<file path="src/rtl/rx_frame_ctrl.sv">
// rx_frame_ctrl: oversampling UART receive sequencer. Deserializes one frame
// (start, 8 data bits LSB-first, optional parity, stop), strobes the fields to
// the downstream error checker, then holds the byte and its error flags in an
// output register offered over valid/ready, with sticky overrun detection.
module rx_frame_ctrl #(
  parameter int OVERSAMPLE = 16
) (
  input  logic       clock,
  input  logic       reset_n,
  input  logic       baud_tick,
  input  logic       rx,
  input  logic [1:0] parity_type,
  output logic       start_bit,
  output logic       parity_bit,
  output logic       stop_bit,
  output logic [7:0] raw_data,
  output logic       recieved_flag,
  input  logic [2:0] error_flag,
  output logic [7:0] rx_data,
  output logic [2:0] rx_err,
  output logic       rx_valid,
  input  logic       rx_ready,
  output logic       overrun,
  output logic       busy
);

  localparam int CW = $clog2(OVERSAMPLE);
  localparam logic [CW-1:0] HALF_LAST = CW'(OVERSAMPLE / 2 - 1);
  localparam logic [CW-1:0] FULL_LAST = CW'(OVERSAMPLE - 1);

  localparam logic [2:0] IDLE   = 3'd0;
  localparam logic [2:0] START  = 3'd1;
  localparam logic [2:0] DATA   = 3'd2;
  localparam logic [2:0] PARITY = 3'd3;
  localparam logic [2:0] STOP   = 3'd4;
  localparam logic [2:0] CHECK  = 3'd5;

  // Synchronizer and arming
  logic [1:0]    sync_reg;
  logic          rxs;
  logic [1:0]    primed_reg;
  logic          armed_reg;

  // Sequencer
  logic [2:0]    state_reg;
  logic [2:0]    state_next;
  logic [CW-1:0] cnt_reg;
  logic [2:0]    bit_idx_reg;
  logic          par_en_reg;
  logic          half_hit;
  logic          full_hit;
  logic          counting;

  // Frame fields
  logic          start_bit_reg;
  logic          parity_bit_reg;
  logic          stop_bit_reg;
  logic [7:0]    raw_data_reg;
  logic          recv_flag_reg;

  // Output register
  logic [7:0]    rx_data_reg;
  logic [2:0]    rx_err_reg;
  logic          rx_valid_reg;
  logic          overrun_reg;
  logic          transfer;

  assign rxs      = sync_reg[1];
  assign half_hit = baud_tick && (cnt_reg == HALF_LAST);
  assign full_hit = baud_tick && (cnt_reg == FULL_LAST);
  assign counting = (state_reg == START) || (state_reg == DATA) ||
                    (state_reg == PARITY) || (state_reg == STOP);
  assign transfer = rx_valid_reg && rx_ready;

  // Two-flop synchronizer on rx; idles high so reset looks like an idle line
  always_ff @(posedge clock or negedge reset_n) begin
    if (!reset_n) begin
      sync_reg <= 2'b11;
    end else begin
      sync_reg <= {sync_reg[0], rx};
    end
  end

  // Marks when the synchronizer holds real line samples rather than reset values
  always_ff @(posedge clock or negedge reset_n) begin
    if (!reset_n) begin
      primed_reg <= 2'b00;
    end else begin
      primed_reg <= {primed_reg[0], 1'b1};
    end
  end

  // Arm on an observed idle-high line in IDLE; disarm once a frame begins
  always_ff @(posedge clock or negedge reset_n) begin
    if (!reset_n) begin
      armed_reg <= 1'b0;
    end else if (state_reg != IDLE || state_next == START) begin
      armed_reg <= 1'b0;
    end else if (rxs && primed_reg[1]) begin
      armed_reg <= 1'b1;
    end
  end

  // Next-state decode for the frame sequencer
  always_comb begin
    state_next = state_reg;
    case (state_reg)
      IDLE: begin
        if (armed_reg && !rxs) begin
          state_next = START;
        end
      end
      START: begin
        if (half_hit) begin
          state_next = rxs ? IDLE : DATA;
        end
      end
      DATA: begin
        if (full_hit && bit_idx_reg == 3'd7) begin
          state_next = par_en_reg ? PARITY : STOP;
        end
      end
      PARITY: begin
        if (full_hit) begin
          state_next = STOP;
        end
      end
      STOP: begin
        if (full_hit) begin
          state_next = CHECK;
        end
      end
      CHECK:   state_next = IDLE;
      default: state_next = IDLE;
    endcase
  end

  // State register
  always_ff @(posedge clock or negedge reset_n) begin
    if (!reset_n) begin
      state_reg <= IDLE;
    end else begin
      state_reg <= state_next;
    end
  end

  // Tick counter: cleared on state change, wraps once per bit inside DATA
  always_ff @(posedge clock or negedge reset_n) begin
    if (!reset_n) begin
      cnt_reg <= '0;
    end else if (state_next != state_reg) begin
      cnt_reg <= '0;
    end else if (counting && baud_tick) begin
      cnt_reg <= (cnt_reg == FULL_LAST) ? '0 : cnt_reg + CW'(1);
    end
  end

  // Latch the parity mode and reset the bit index at frame start
  always_ff @(posedge clock or negedge reset_n) begin
    if (!reset_n) begin
      par_en_reg  <= 1'b0;
      bit_idx_reg <= 3'd0;
    end else if (state_reg == IDLE && state_next == START) begin
      par_en_reg  <= (parity_type == 2'b01) || (parity_type == 2'b10);
      bit_idx_reg <= 3'd0;
    end else if (state_reg == DATA && full_hit) begin
      bit_idx_reg <= bit_idx_reg + 3'd1;
    end
  end

  // Frame field capture at each bit's sample point
  always_ff @(posedge clock or negedge reset_n) begin
    if (!reset_n) begin
      start_bit_reg  <= 1'b0;
      parity_bit_reg <= 1'b1;
      stop_bit_reg   <= 1'b1;
      raw_data_reg   <= 8'h00;
    end else begin
      case (state_reg)
        IDLE: begin
          // Frames without a parity bit present a neutral parity of 1
          if (state_next == START &&
              !((parity_type == 2'b01) || (parity_type == 2'b10))) begin
            parity_bit_reg <= 1'b1;
          end
        end
        START: begin
          if (half_hit && !rxs) begin
            start_bit_reg <= rxs;
          end
        end
        DATA: begin
          if (full_hit) begin
            raw_data_reg[bit_idx_reg] <= rxs;
          end
        end
        PARITY: begin
          if (full_hit) begin
            parity_bit_reg <= rxs;
          end
        end
        STOP: begin
          if (full_hit) begin
            stop_bit_reg <= rxs;
          end
        end
        default: ;
      endcase
    end
  end

  // Registered CHECK decode so the strobe is a clean single-cycle pulse
  always_ff @(posedge clock or negedge reset_n) begin
    if (!reset_n) begin
      recv_flag_reg <= 1'b0;
    end else begin
      recv_flag_reg <= (state_next == CHECK);
    end
  end

  // Output word register with valid/ready handshake and sticky overrun
  always_ff @(posedge clock or negedge reset_n) begin
    if (!reset_n) begin
      rx_data_reg  <= 8'h00;
      rx_err_reg   <= 3'b000;
      rx_valid_reg <= 1'b0;
      overrun_reg  <= 1'b0;
    end else if (state_reg == CHECK) begin
      rx_data_reg  <= raw_data_reg;
      rx_err_reg   <= error_flag;
      rx_valid_reg <= 1'b1;
      if (rx_valid_reg && !rx_ready) begin
        overrun_reg <= 1'b1;
      end else if (transfer) begin
        overrun_reg <= 1'b0;
      end
    end else if (transfer) begin
      rx_valid_reg <= 1'b0;
      overrun_reg  <= 1'b0;
    end
  end

  assign start_bit     = start_bit_reg;
  assign parity_bit    = parity_bit_reg;
  assign stop_bit      = stop_bit_reg;
  assign raw_data      = raw_data_reg;
  assign recieved_flag = recv_flag_reg;
  assign rx_data       = rx_data_reg;
  assign rx_err        = rx_err_reg;
  assign rx_valid      = rx_valid_reg;
  assign overrun       = overrun_reg;
  assign busy          = (state_reg != IDLE);

endmodule
</file>
<file path="config.mk">
export PLATFORM = ihp-sg13g2
export DESIGN_NAME = rx_frame_ctrl
export DESIGN_NICKNAME = d
export VERILOG_FILES = /design/src/rtl/rx_frame_ctrl.sv
export SDC_FILE = /design/constraint.sdc
export NUM_CORES = 1
export LEC_CHECK = 0
export BUFFER_PORTS_ARGS = -buffer_cell sg13g2_buf_2
export CORE_MARGIN = 20
export CORE_UTILIZATION = 41
export CTS_BUF_LIST = sg13g2_buf_4
export DETAILED_ROUTE_END_ITERATION = 10
export PLACE_DENSITY = 0.7
export SKIP_LAST_GASP = 1
export SYNTH_ARGS = -nofsm -noshare
export SYNTH_HDL_FRONTEND = slang
export SYNTH_SLANG_ARGS = --single-unit
</file>
<file path="constraint.sdc">
create_clock -name clock -period 2.15 [get_ports clock]
set_input_delay 0.43 -clock clock [delete_from_list [all_inputs] [get_ports clock]]
set_output_delay 0.43 -clock clock [all_outputs]
set_load 0.01 [all_outputs]
</file>
After elaboration in Yosys (flattened, before gate mapping)
Index checks and enable logic that the tools add are counted.
- add/sub/neg operators: 2
- magnitude comparators: 2
- equality and inequality tests: 15
- muxes and demuxes: 26
- reductions and logical operators: 32
- operator list (kind ; number):
    3-bit two-way mux ; 8
    3-bit case mux with 5 select lines ; 1
    1-bit logical AND ; 13
    3-bit == test (second input constant) ; 4
    4-bit two-way mux ; 3
    1-bit two-way mux ; 10
    2-bit nonzero test ; 5
    8-bit bitwise mux ; 1
    3-bit by 1-bit == test with 1-bit output (second input constant) ; 2
    3-bit by 2-bit == test with 1-bit output (second input constant) ; 2
    2-bit AND reduction ; 3
    1-bit logical OR ; 5
    4-bit by 1-bit adder with 4-bit output (second input constant) ; 1
    4-bit by 3-bit == test with 1-bit output (second input constant) ; 1
    4-bit == test (second input constant) ; 1
    3-bit by 4-bit < comparator with 1-bit output (second input constant) ; 1
    3-bit by 1-bit adder with 3-bit output (second input constant) ; 1
    1-bit demux with 3-bit select ; 1
    3-bit by 1-bit greater-or-equal comparator with 1-bit output (second input constant) ; 1
    1-bit zero test ; 3
    3-bit zero test ; 1
    3-bit != test ; 1
    3-bit AND reduction ; 1
    3-bit nonzero test ; 1
    6 further kinds ; 6
- input port bits: 10
- logic and storage cells: 93
- output and inout port bits: 26
- register bits: 41

Longest topological paths before layout
Gate-level depths: netlist of the first run.
- depth in word-level cells: 9
- depth in mapped cells: 6

Least setup slack after synthesis of the first run
Ideal clock, no wire load.
- kind: input -> register
- start: input port baud_tick
- end: register raw_data_reg[1] (netlist: raw_data[1])
- path slack: 832 ps
- data arrival time: 1196 ps
- cell stages on the path: 5
- library setup time: 122 ps
- path through: and4_1 -> buf_8 -> nand4_1 -> nor3_1 -> mux2_1
- cells in the longest elaborated chain, start to end: 2
- ends and longest elaborated chain (what ; line ; text):
    from (decl) ; 10 ; input logic baud_tick,
    1-bit logical AND ; 70 ; assign full_hit = baud_tick && (cnt_reg == FULL_LAST);
    2-bit AND reduction (no line) ; -- ;
    to (signal, indexed assignment) ; 194 ; raw_data_reg[bit_idx_reg] <= rxs;
    to (decl) ; 58 ; logic [7:0] raw_data_reg;
Every way passes these cells.
A chain may end at the register's enable or synchronous reset.

Final worst setup path of the first run
- start: register state_reg[1]
- end: output port busy
- cells in the longest elaborated chain, start to end: 1
- ends and longest elaborated chain (what ; line ; text):
    from (decl) ; 45 ; logic [2:0] state_reg;
    from (signal assigned) ; 143 ; state_reg <= state_next;
    3-bit nonzero test ; 252 ; assign busy = (state_reg != IDLE);
    to (decl) ; 24 ; output logic busy
Every way passes these cells.

==> results of run 1 <==
## Yosys cell counts (3+ instances only)
cell,n,area (sq um)
sg13g2_a21o_1,3,38.10
sg13g2_a21oi_1,5,45.36
sg13g2_a221oi_1,4,58.06
sg13g2_and2_1,3,27.22
sg13g2_buf_1,3,21.77
sg13g2_buf_8,3,70.76
sg13g2_dfrbpq_1,41,2009
sg13g2_inv_1,11,59.88
sg13g2_mux2_1,20,362.9
sg13g2_nand2_1,7,50.80
sg13g2_nand2b_1,6,54.43
sg13g2_nand3_1,9,81.65
sg13g2_nand4_1,8,87.09
sg13g2_nor2_1,13,94.35
sg13g2_nor3_1,4,36.29
sg13g2_o21ai_1,9,81.65
sg13g2_xnor2_1,3,43.55
sg13g2_xor2_1,5,72.58
## layout make-up
class	count	share of cell area [%]
Sequential cell	41	51.16
Multi-Input combinational cell	111	32.53
Timing Repair Buffer	47	10.30
Clock buffer	9	3.327
Inverter	11	1.525
Clock inverter	7	0.9704
Tie cell	1	0.1848
## routing by layer
layer / track usage, % / share of wire (%)
Metal5: 0 / 0
Metal3: 8.404 / 48
Metal4: 0 / 1.1
Metal2: 10.69 / 50
## worst max-delay path: stages (launching register included)
cell and delay, ns:
sg13g2_dfrbpq_1 0.28, sg13g2_buf_1 0.18, sg13g2_or3_1 0.22, sg13g2_buf_2 0.13
## power by group through the flow
stage	clock, mW	sequential (mW)	combinational [mW]
after floorplan	0	1.16	0.155
final	0.343	1.17	0.210
after global routing	0.376	1.18	0.232
after global placement	0	1.18	0.205
after CTS	0.350	1.17	0.209
after detailed placement	0	1.18	0.208
## logic make-up (layout without fill, tap and decap cells)
logic type,Yosys count,in the layout
AO/OA/AOI/OAI,22,22
XOR/XNOR,8,8
buffers and inverters,19,74
flip-flops,41,41
multiplexers,20,20
other,1,1
AND/OR/NAND/NOR,61,61
## metrics by stage
| step | hold slack (ns) | std cells | util [%] |
|---|---|---|---|
| after floorplan | 0.1836 | 172 | - |
| after global placement | 0.1844 | 211 | 47.14 |
| after detailed placement | 0.1842 | 211 | 47.14 |
| after CTS | 0.1970 | 227 | 49.26 |
| after global routing | 0.2004 | 227 | 49.26 |
| final | 0.1965 | 227 | 49.26 |
## cell usage in the layout (no fill, tap or decap), drive strengths merged, types with 4 or more instances in the layout
master,netlist,routed
a21oi,5,5
a221oi,4,4
buf,8,56
dfrbpq,41,41
inv,11,18
mux2,20,20
nand2,7,7
nand2b,6,6
nand3,9,9
nand4,8,8
nor2,13,13
nor3,4,4
o21ai,9,9
xor2,5,5
## path summary, 6_finish.rpt
| check | start | endpoint | slack, ns | cells past startpoint |
|---|---|---|---|---|
| max reg2reg | state_reg[2] | rx_err[1] | 0.79 | 5 |
| min in group asynchronous | reset_n | rx_data[7] | 0.43 | 1 |
| min | sync_reg[0] | sync_reg[1] | 0.20 | 0 |
| max in group asynchronous | reset_n | start_bit | 1.32 | 3 |
| min reg2reg | sync_reg[0] | sync_reg[1] | 0.20 | 0 |
| max | state_reg[1] | busy | 0.68 | 3 |
==> results.cfg, run 1 <==
[finish]
multi_input_comb_area_sq_mm = 0.001277
sequential_cell_area_sq_mm = 0.002009
layout-area-overhead-vs-synth_pct = 13.36
fin_area_sq_mm = 0.003926
n_fill_cell = 467
total_number_of_nets_in_the_final_design = 232
n_antenna_cell = 0
post_route_cells_drive_above_1_share_pct = 19.82

[timing]
setup_viol_count_final = 0
timing.final.crit_period_ns = 1.467
worst_slew_pin_tran_ns = 0.2913
fanout_violations = 0
worst_clock_skew_ns = 0.002850
fin_setup_tns_ns = 0
timing.fmax_mhz = 681.6
timing.final.hold_violations = 0
timing.final.crit_share_pct = 68.24
grt_setup_unrepaired = no
postLayoutSetupSlackWorst_ns = 0.6829
maxSlewHeadroom_pct = 88.38
timing.final.max_slew_violations = 0

[floorplan]
ports_placed_on_the_boundary = 36
start_util_pct = 43.46
floorplan.rows = 23
fp.coreArea_sq_mm = 0.007971
vertical_die_dimension_um = 131.9
chipWidth_um = 131.9
fp.dieArea_sq_mm = 0.01740
num_tap_cells = 0

[synth]
synth.yosys.seq_area_share_pct = 57.99
syn-cell-area_sq_mm = 0.003464
postSynthAreaPerCell_sq_um = 20.14
synth_compound_gate_area_share_pct = 6.756
muxShareOfSynthArea_pct = 10.48
yosys.area_share.xor_xnor_pct = 3.353
synthDistinctLibCells = 28
synth_comb_area_leader = simple AND/OR/NAND/NOR gates
ys_seq_elements = 41
share_of_synthesized_cell_area_in_and_or_nand_and_nor_gates_pct = 16.29
synth_fp_nets = 182
synth_warnings = 1
syn-instance-count = 172
synthFlopType = sg13g2_dfrbpq_1

[detailed_routing]
remaining_drc_errors = 0
wire_per_inst_um = 24.85
routed_wirelength_mm = 5.642
metal3_wirelength_mm = 2.730
antenna_violating_nets_post_route = 0
average_vias_per_placed_instance = 6.009
via_count = 1364
detail_route_metal4_wl_um = 62
drt_pre_antenna_iters = 4
wl_metal2_mm = 2.849
drtIter0Drc = 44

[clock_tree]
cts-root-buf = sg13g2_buf_4
cts.sinks = 41
tritoncts = done
h-tree-depth = 3
clk_pin_slew_worst_paths_ns = 0.04
cts_resized = 0
clk-insertion-delay-late_ns = 0.23
cts.hold.buffers_added = 0
cts_setup_buffers = 0
cts_inserted_buffers = 9
clk_path_buf_depth = 2

[setup_path]
timing.critical_path.fanout_max = 8
setup.worst_path.class = reg -> out
setup.worst_path.start_class = flop
worstPathRequired_ns = 1.72
worstPathArrival_ns = 1.04
worstSetupEndpointType = output pin

[grt]
grt_use_total_pct = 4.713
grt_pass1_vias = 1453
first_pass_grt_wire_length_mm = 9.028
grt_start_max_net_pins = 9
gr-total-overflow = 0
antenna_found_initial = 0

[worst_hold_path]
holdCritPathClass = reg -> reg

[power_and_ir_drop]
power_per_cell_area_mw_per_mm2 = 438.8
power_report.internal_total_mw = 1.369
fin_total_pwr_mw = 1.723
peak_supply_drop_v = 0.004755
power_leakage_nw = 270.6
switching_share_pct = 20.54
clock_power_share_pct = 19.9
share_comb_of_total_power_pct = 12.2
power.switching_mw = 0.3539
sequentialPowerShare_pct = 67.9

[placement]
detailed_place.area_sq_mm = 0.003758
placement_stage_worst_setup_slack_ns = 0.6375
final_replace_weighted_congestion = 0.4950
post-dp-hpwl_mm = 4.234
io_buffer_count = 35

[status]
outcome = complete, no violations

[run]
maxCapViolations = 0
No activity file was read; power rests on OpenSTA's default activity.
==> run 2: changes to the inputs <==
--- a/config.mk
+++ b/config.mk
@@ -10,7 +10,7 @@
 export CORE_UTILIZATION = 41
 export CTS_BUF_LIST = sg13g2_buf_4
 export DETAILED_ROUTE_END_ITERATION = 10
-export PLACE_DENSITY = 0.7
+export PLACE_DENSITY = 0.72
 export SKIP_LAST_GASP = 1
 export SYNTH_ARGS = -nofsm -noshare
 export SYNTH_HDL_FRONTEND = slang
==> constraint.sdc (replaced) <==
create_clock -name clock -period 1.3 [get_ports clock]
set_input_delay 0.26 -clock clock [delete_from_list [all_inputs] [get_ports clock]]
set_output_delay 0.26 -clock clock [all_outputs]
set_load 0.01 [all_outputs]
==> results.cfg, run 2 (same netlist as run 1, synthesis figures left out) <==
[timing]
timing.final.hold_violations = 0
fin_setup_tns_ns = 0
grt_setup_unrepaired = no
worst_clock_skew_ns = 0.004364
fanout_violations = 0
timing.final.max_slew_violations = 0
timing.final.crit_period_ns = 1.189
maxSlewHeadroom_pct = 87.82
setup_viol_count_final = 0
timing.final.crit_share_pct = 91.46
worst_slew_pin_tran_ns = 0.3053
timing.fmax_mhz = 841.0

[placement]
final_replace_weighted_congestion = 0.4805
post-dp-hpwl_mm = 4.324
io_buffer_count = 35

[floorplan]
ports_placed_on_the_boundary = 36
chipWidth_um = 131.9
fp.coreArea_sq_mm = 0.007971
fp.dieArea_sq_mm = 0.01740
vertical_die_dimension_um = 131.9
floorplan.rows = 23
num_tap_cells = 0
start_util_pct = 43.46

[status]
outcome = complete, no violations

[grt]
grt_start_max_net_pins = 9
gr-total-overflow = 0
antenna_found_initial = 0
grt_use_total_pct = 4.661
grt_pass1_vias = 1409
first_pass_grt_wire_length_mm = 8.848

[setup_path]
critical-path-slowest-cell = sg13g2_and4_1
setup.worst_path.start_class = flop
setup.worst_path.start = cnt_reg[1]
timing.critical_path.fanout_max = 6
launch_instance_of_the_worst_register_to_register_path = cnt_reg[1]
r2r_setup_slack_ns = 0.11
worstPathCellList = and4_1 -> nand4_1 -> buf_2 -> nor3_1 -> mux2_1
reg2regPathDepth = 5
worstPathArrival_ns = 1.30
cpPeakStageDelay_ns = 0.25
worstSetupEndpointType = flop
setup.worst_path.class = reg -> reg
rr_endpoint = raw_data[5]
worstPathRequired_ns = 1.41

[clock_tree]
cts_inserted_buffers = 9
cts-root-buf = sg13g2_buf_4
tritoncts = done
cts.hold.buffers_added = 0
h-tree-depth = 3
cts.sinks = 41
clk_pin_slew_worst_paths_ns = 0.04
clk_path_buf_depth = 2
clk-insertion-delay-late_ns = 0.23

[finish]
layout-area-overhead-vs-synth_pct = 16.13
post_route_cells_drive_above_1_share_pct = 20.92
n_fill_cell = 465
total_number_of_nets_in_the_final_design = 244
layout.cells.most_common_list = 40 x sg13g2_dfrbpq_1, 38 x sg13g2_buf_2, 21 x sg13g2_buf_1, 20 x sg13g2_mux2_1, 18 x sg13g2_inv_1
mostFrequentLayoutCell = sg13g2_dfrbpq_1
sequential_cell_area_sq_mm = 0.002010
postLayoutCoreUtil_pct = 50.47
n_antenna_cell = 0
multi_input_comb_area_sq_mm = 0.001279

[detailed_routing]
routed_wirelength_mm = 5.656
average_vias_per_placed_instance = 5.975
drt_pre_antenna_iters = 4
wire_per_inst_um = 23.67
antenna_violating_nets_post_route = 0
remaining_drc_errors = 0
via_count = 1428
drtIter0Drc = 63

[power_and_ir_drop]
power_per_cell_area_mw_per_mm2 = 710.3
switching_share_pct = 20.08
clock_power_share_pct = 19.3
sequentialPowerShare_pct = 67.9
peak_supply_drop_v = 0.005318
power_report.internal_total_mw = 2.283
share_comb_of_total_power_pct = 12.8
power_leakage_nw = 264.3
power.switching_mw = 0.5737

[run]
maxCapViolations = 0

[worst_hold_path]
whs_endpoint = sync_reg[0]
hold_path.startpoint = rx
holdCritPathClass = in -> reg
timing.hold.worst_path_depth = 2
## run 2: changes by cell type in the layout (fill, tap and decap cells not counted), sizes merged
cell,previous run,this run
buf,56,68
## run 2: worst max path at each step
stage | to | slack, ns | cells after the start
final | raw_data[5] | 0.11 | 5
after global routing | busy | 0.05 | 3
after CTS | raw_data[5] | 0.01 | 4
after detailed placement | raw_data[5] | -0.04 | 5
after global placement | raw_data[1] | 0.01 | 5
after floorplan | raw_data[1] | 0.15 | 5
## run 2: cell type report
| class | count | share of cell area, % |
|---|---|---|
| flip-flops and latches | 41 | 49.98 |
| clock buffers | 9 | 3.248 |
| tie cells | 1 | 0.1804 |
| inverters | 11 | 1.488 |
| repair buffers | 59 | 12.36 |
| clock inverters | 7 | 0.9472 |
| multi-input cells | 111 | 31.80 |
## run 2: critical path, delay by kind of cell, from the launching register on
family / cells / cell delay (ns)
AND/OR/NAND/NOR: 3 / 0.53
flip-flops: 1 / 0.23
multiplexers: 1 / 0.18
buffers and inverters: 1 / 0.13
## run 2: metrics by stage
step           hold WS (ns)  setup slack (ns)  power (mW)  cells  instance area, sq um
3_5_place_dp         0.1850          -0.03535       2.304    217                  3805
6_report             0.1358            0.1110       2.857    239                  4023
2_1_floorplan        0.1836            0.1518       2.181    172                  3464
5_1_grt              0.1098           0.04662       2.971    239                  4023
3_3_place_gp         0.1839           0.01221       2.299    217                  3805
4_1_cts              0.1251           0.01165       2.860    233                  3974
## run 2: power by group through the flow
stage,logic (mW),clock network [mW],registers [mW]
after floorplan,0.257,0,1.92
after global placement,0.344,0,1.96
after detailed placement,0.342,0,1.96
after CTS,0.350,0.571,1.94
after global routing,0.404,0.615,1.95
final,0.365,0.551,1.94
## run 2: repair_timing
action	4_1_cts	5_1_grt
hold endpoints to repair	0	0
endpoints found under the setup margin	0	4
setup buffers	0	6
resized for setup	0	2
## run 2: per-layer routing
metal   wire (um)  track usage [%]  vias to the layer above
Metal1          -                -                      766
Metal2       2727            10.61                      641
Metal3       2827            8.283                       21
Metal4        101                0                        0
Metal5          0                0                        -
==> run 3: changes to the inputs <==
==> constraint.sdc (replaced) <==
create_clock -name clock -period 1 [get_ports clock]
set_input_delay 0.2 -clock clock [delete_from_list [all_inputs] [get_ports clock]]
set_output_delay 0.2 -clock clock [all_outputs]
set_load 0.01 [all_outputs]
==> results.cfg, run 3 (same netlist as run 1, synthesis figures left out) <==
[power_and_ir_drop]
sequentialPowerShare_pct = 64.5
power_report.internal_total_mw = 3.060
switching_share_pct = 20.98
power.switching_mw = 0.8126
share_comb_of_total_power_pct = 16.7
peak_supply_drop_v = 0.007836
clock_power_share_pct = 18.9
power_leakage_nw = 252.9
power_per_cell_area_mw_per_mm2 = 881.3

[clock_tree]
cts-root-buf = sg13g2_buf_4
clk_pin_slew_worst_paths_ns = 0.04
cts.hold.buffers_added = 0
cts_inserted_buffers = 9
tritoncts = done
clk-insertion-delay-late_ns = 0.23
cts.sinks = 41
clk_path_buf_depth = 2
h-tree-depth = 3

[detailed_routing]
wire_per_inst_um = 22.78
drtIter0Drc = 80
drt_pre_antenna_iters = 4
via_count = 1534
antenna_violating_nets_post_route = 0
remaining_drc_errors = 0
routed_wirelength_mm = 6.128
metal3_wirelength_mm = 2.837
wl_metal2_mm = 3.120
detail_route_metal4_wl_um = 160
average_vias_per_placed_instance = 5.703

[timing]
fanout_violations = 0
timing.final.crit_share_pct = 109.8
worst_slew_pin_tran_ns = 0.2484
worst_clock_skew_ns = 0.006851
postLayoutSetupSlackWorst_ns = -0.09849
final.hold.worst_slack_ns = 0.08091
maxSlewHeadroom_pct = 90.09
timing.final.crit_period_ns = 1.098
timing.final.hold_violations = 0
timing.final.max_slew_violations = 0
setup_viol_count_final = 15
grt_setup_unrepaired = yes
timing.fmax_mhz = 910.3

[finish]
n_fill_cell = 414
layout.cells.most_common_list = 43 x sg13g2_buf_2, 40 x sg13g2_buf_1, 35 x sg13g2_dfrbpq_1, 20 x sg13g2_mux2_1, 18 x sg13g2_inv_1
n_antenna_cell = 0
mostFrequentLayoutCell = sg13g2_buf_2
layout-area-overhead-vs-synth_pct = 26.87
post_route_cells_drive_above_1_share_pct = 28.62
fin_area_sq_mm = 0.004394
postLayoutCoreUtil_pct = 55.13
total_number_of_nets_in_the_final_design = 274

[placement]
post-dp-hpwl_mm = 4.443
final_replace_weighted_congestion = 0.4893
detailed_place.area_sq_mm = 0.004046
io_buffer_count = 35

[floorplan]
fp.dieArea_sq_mm = 0.01740
vertical_die_dimension_um = 131.9
ports_placed_on_the_boundary = 36
num_tap_cells = 0
fp.coreArea_sq_mm = 0.007971
floorplan.rows = 23
chipWidth_um = 131.9
start_util_pct = 43.46

[setup_path]
critical-path-slowest-cell = sg13g2_o21ai_1
launch_instance_of_the_worst_register_to_register_path = cnt_reg[0]
critPathTopFamily = compound AO/OA/AOI/OAI gates
worstPathArrival_ns = 1.18
worstSetupEndpointType = flop
timing.critical_path.fanout_max = 4
cpPeakStageDelay_ns = 0.21
setup.worst_path.start_class = flop
worstPathCellList = and4_1 -> buf_1 -> nand2_2 -> o21ai_1 -> a221oi_1
worstPathRequired_ns = 1.08
setup.worst_path.class = reg -> reg
setup.worst_path.start = cnt_reg[0]
path_buf_inv = 1

[status]
outcome = complete, but fails checks
violations = negative setup slack

[grt]
gr-total-overflow = 0
first_pass_grt_wire_length_mm = 9.259
grt_pass1_vias = 1521
grt_use_total_pct = 4.853
grt_start_max_net_pins = 9
antenna_found_initial = 0

[worst_hold_path]
holdCritPathClass = in -> reg
hold_path.startpoint = rx

[run]
maxCapViolations = 0
==> run 3: layer usage <==
layer	up-vias	share of wire (%)	global-route usage, %
Metal4	2	2.6	0
Metal5	-	0.16	0
Metal1	821	-	-
Metal2	679	51	11.39
Metal3	32	46	8.364
==> run 3: worst reg2reg max path: stages, from the launching register on <==
cell             delay, ns
sg13g2_dfrbpq_2       0.19
sg13g2_and4_1         0.19
sg13g2_buf_1          0.11
sg13g2_nand2_2        0.08
sg13g2_o21ai_1        0.21
sg13g2_a221oi_1       0.16
==> run 3: stage by stage <==
step	power (mW)	instances	setup TNS [ns]	setup slack [ns]
after floorplan	2.845	172	-0.2520	-0.08809
after global placement	3.074	242	-1.381	-0.1137
after detailed placement	3.088	242	-1.625	-0.1417
after CTS	3.862	266	-0.2215	-0.06320
after global routing	4.019	269	-1.264	-0.1192
final	3.873	269	-0.5337	-0.09849
==> run 3: repair_timing <==
item	4_1_cts	5_1_grt
setup buffers	8	3
endpoints found under the setup margin	14	28
resized for setup	12	11
pin swaps	7	15
==> run 3: area by class of cell <==
cell class	count	area [sq um]	area share, %
repair buffers	89	794.7	18.08
tie cells	1	7.258	0.1652
clock inverters	7	38.10	0.8671
flip-flops and latches	41	2019	45.95
multi-input cells	111	1344	30.59
inverters	11	59.88	1.363
clock buffers	9	130.6	2.973
==> run 3: worst paths after layout <==
check / to / slack [ns] / cells after the start
worst min register to register: primed_reg[1] / 0.20 / 0
worst min-delay path: sync_reg[0] / 0.08 / 2
worst max-delay path: cnt_reg[1] / -0.1 / 5
max in group asynchronous: rx_data[2] / 0.48 / 2
min in group asynchronous: cnt_reg[2] / 0.20 / 1
worst max register to register: cnt_reg[1] / -0.1 / 5
==> run 3: power by group through the flow <==
stage	registers [mW]	clock network (mW)	logic [mW]
finish	2.50	0.732	0.645
global route	2.51	0.806	0.707
detailed placement	2.52	0	0.573
CTS	2.49	0.746	0.623
floorplan	2.51	0	0.334
global placement	2.51	0	0.561
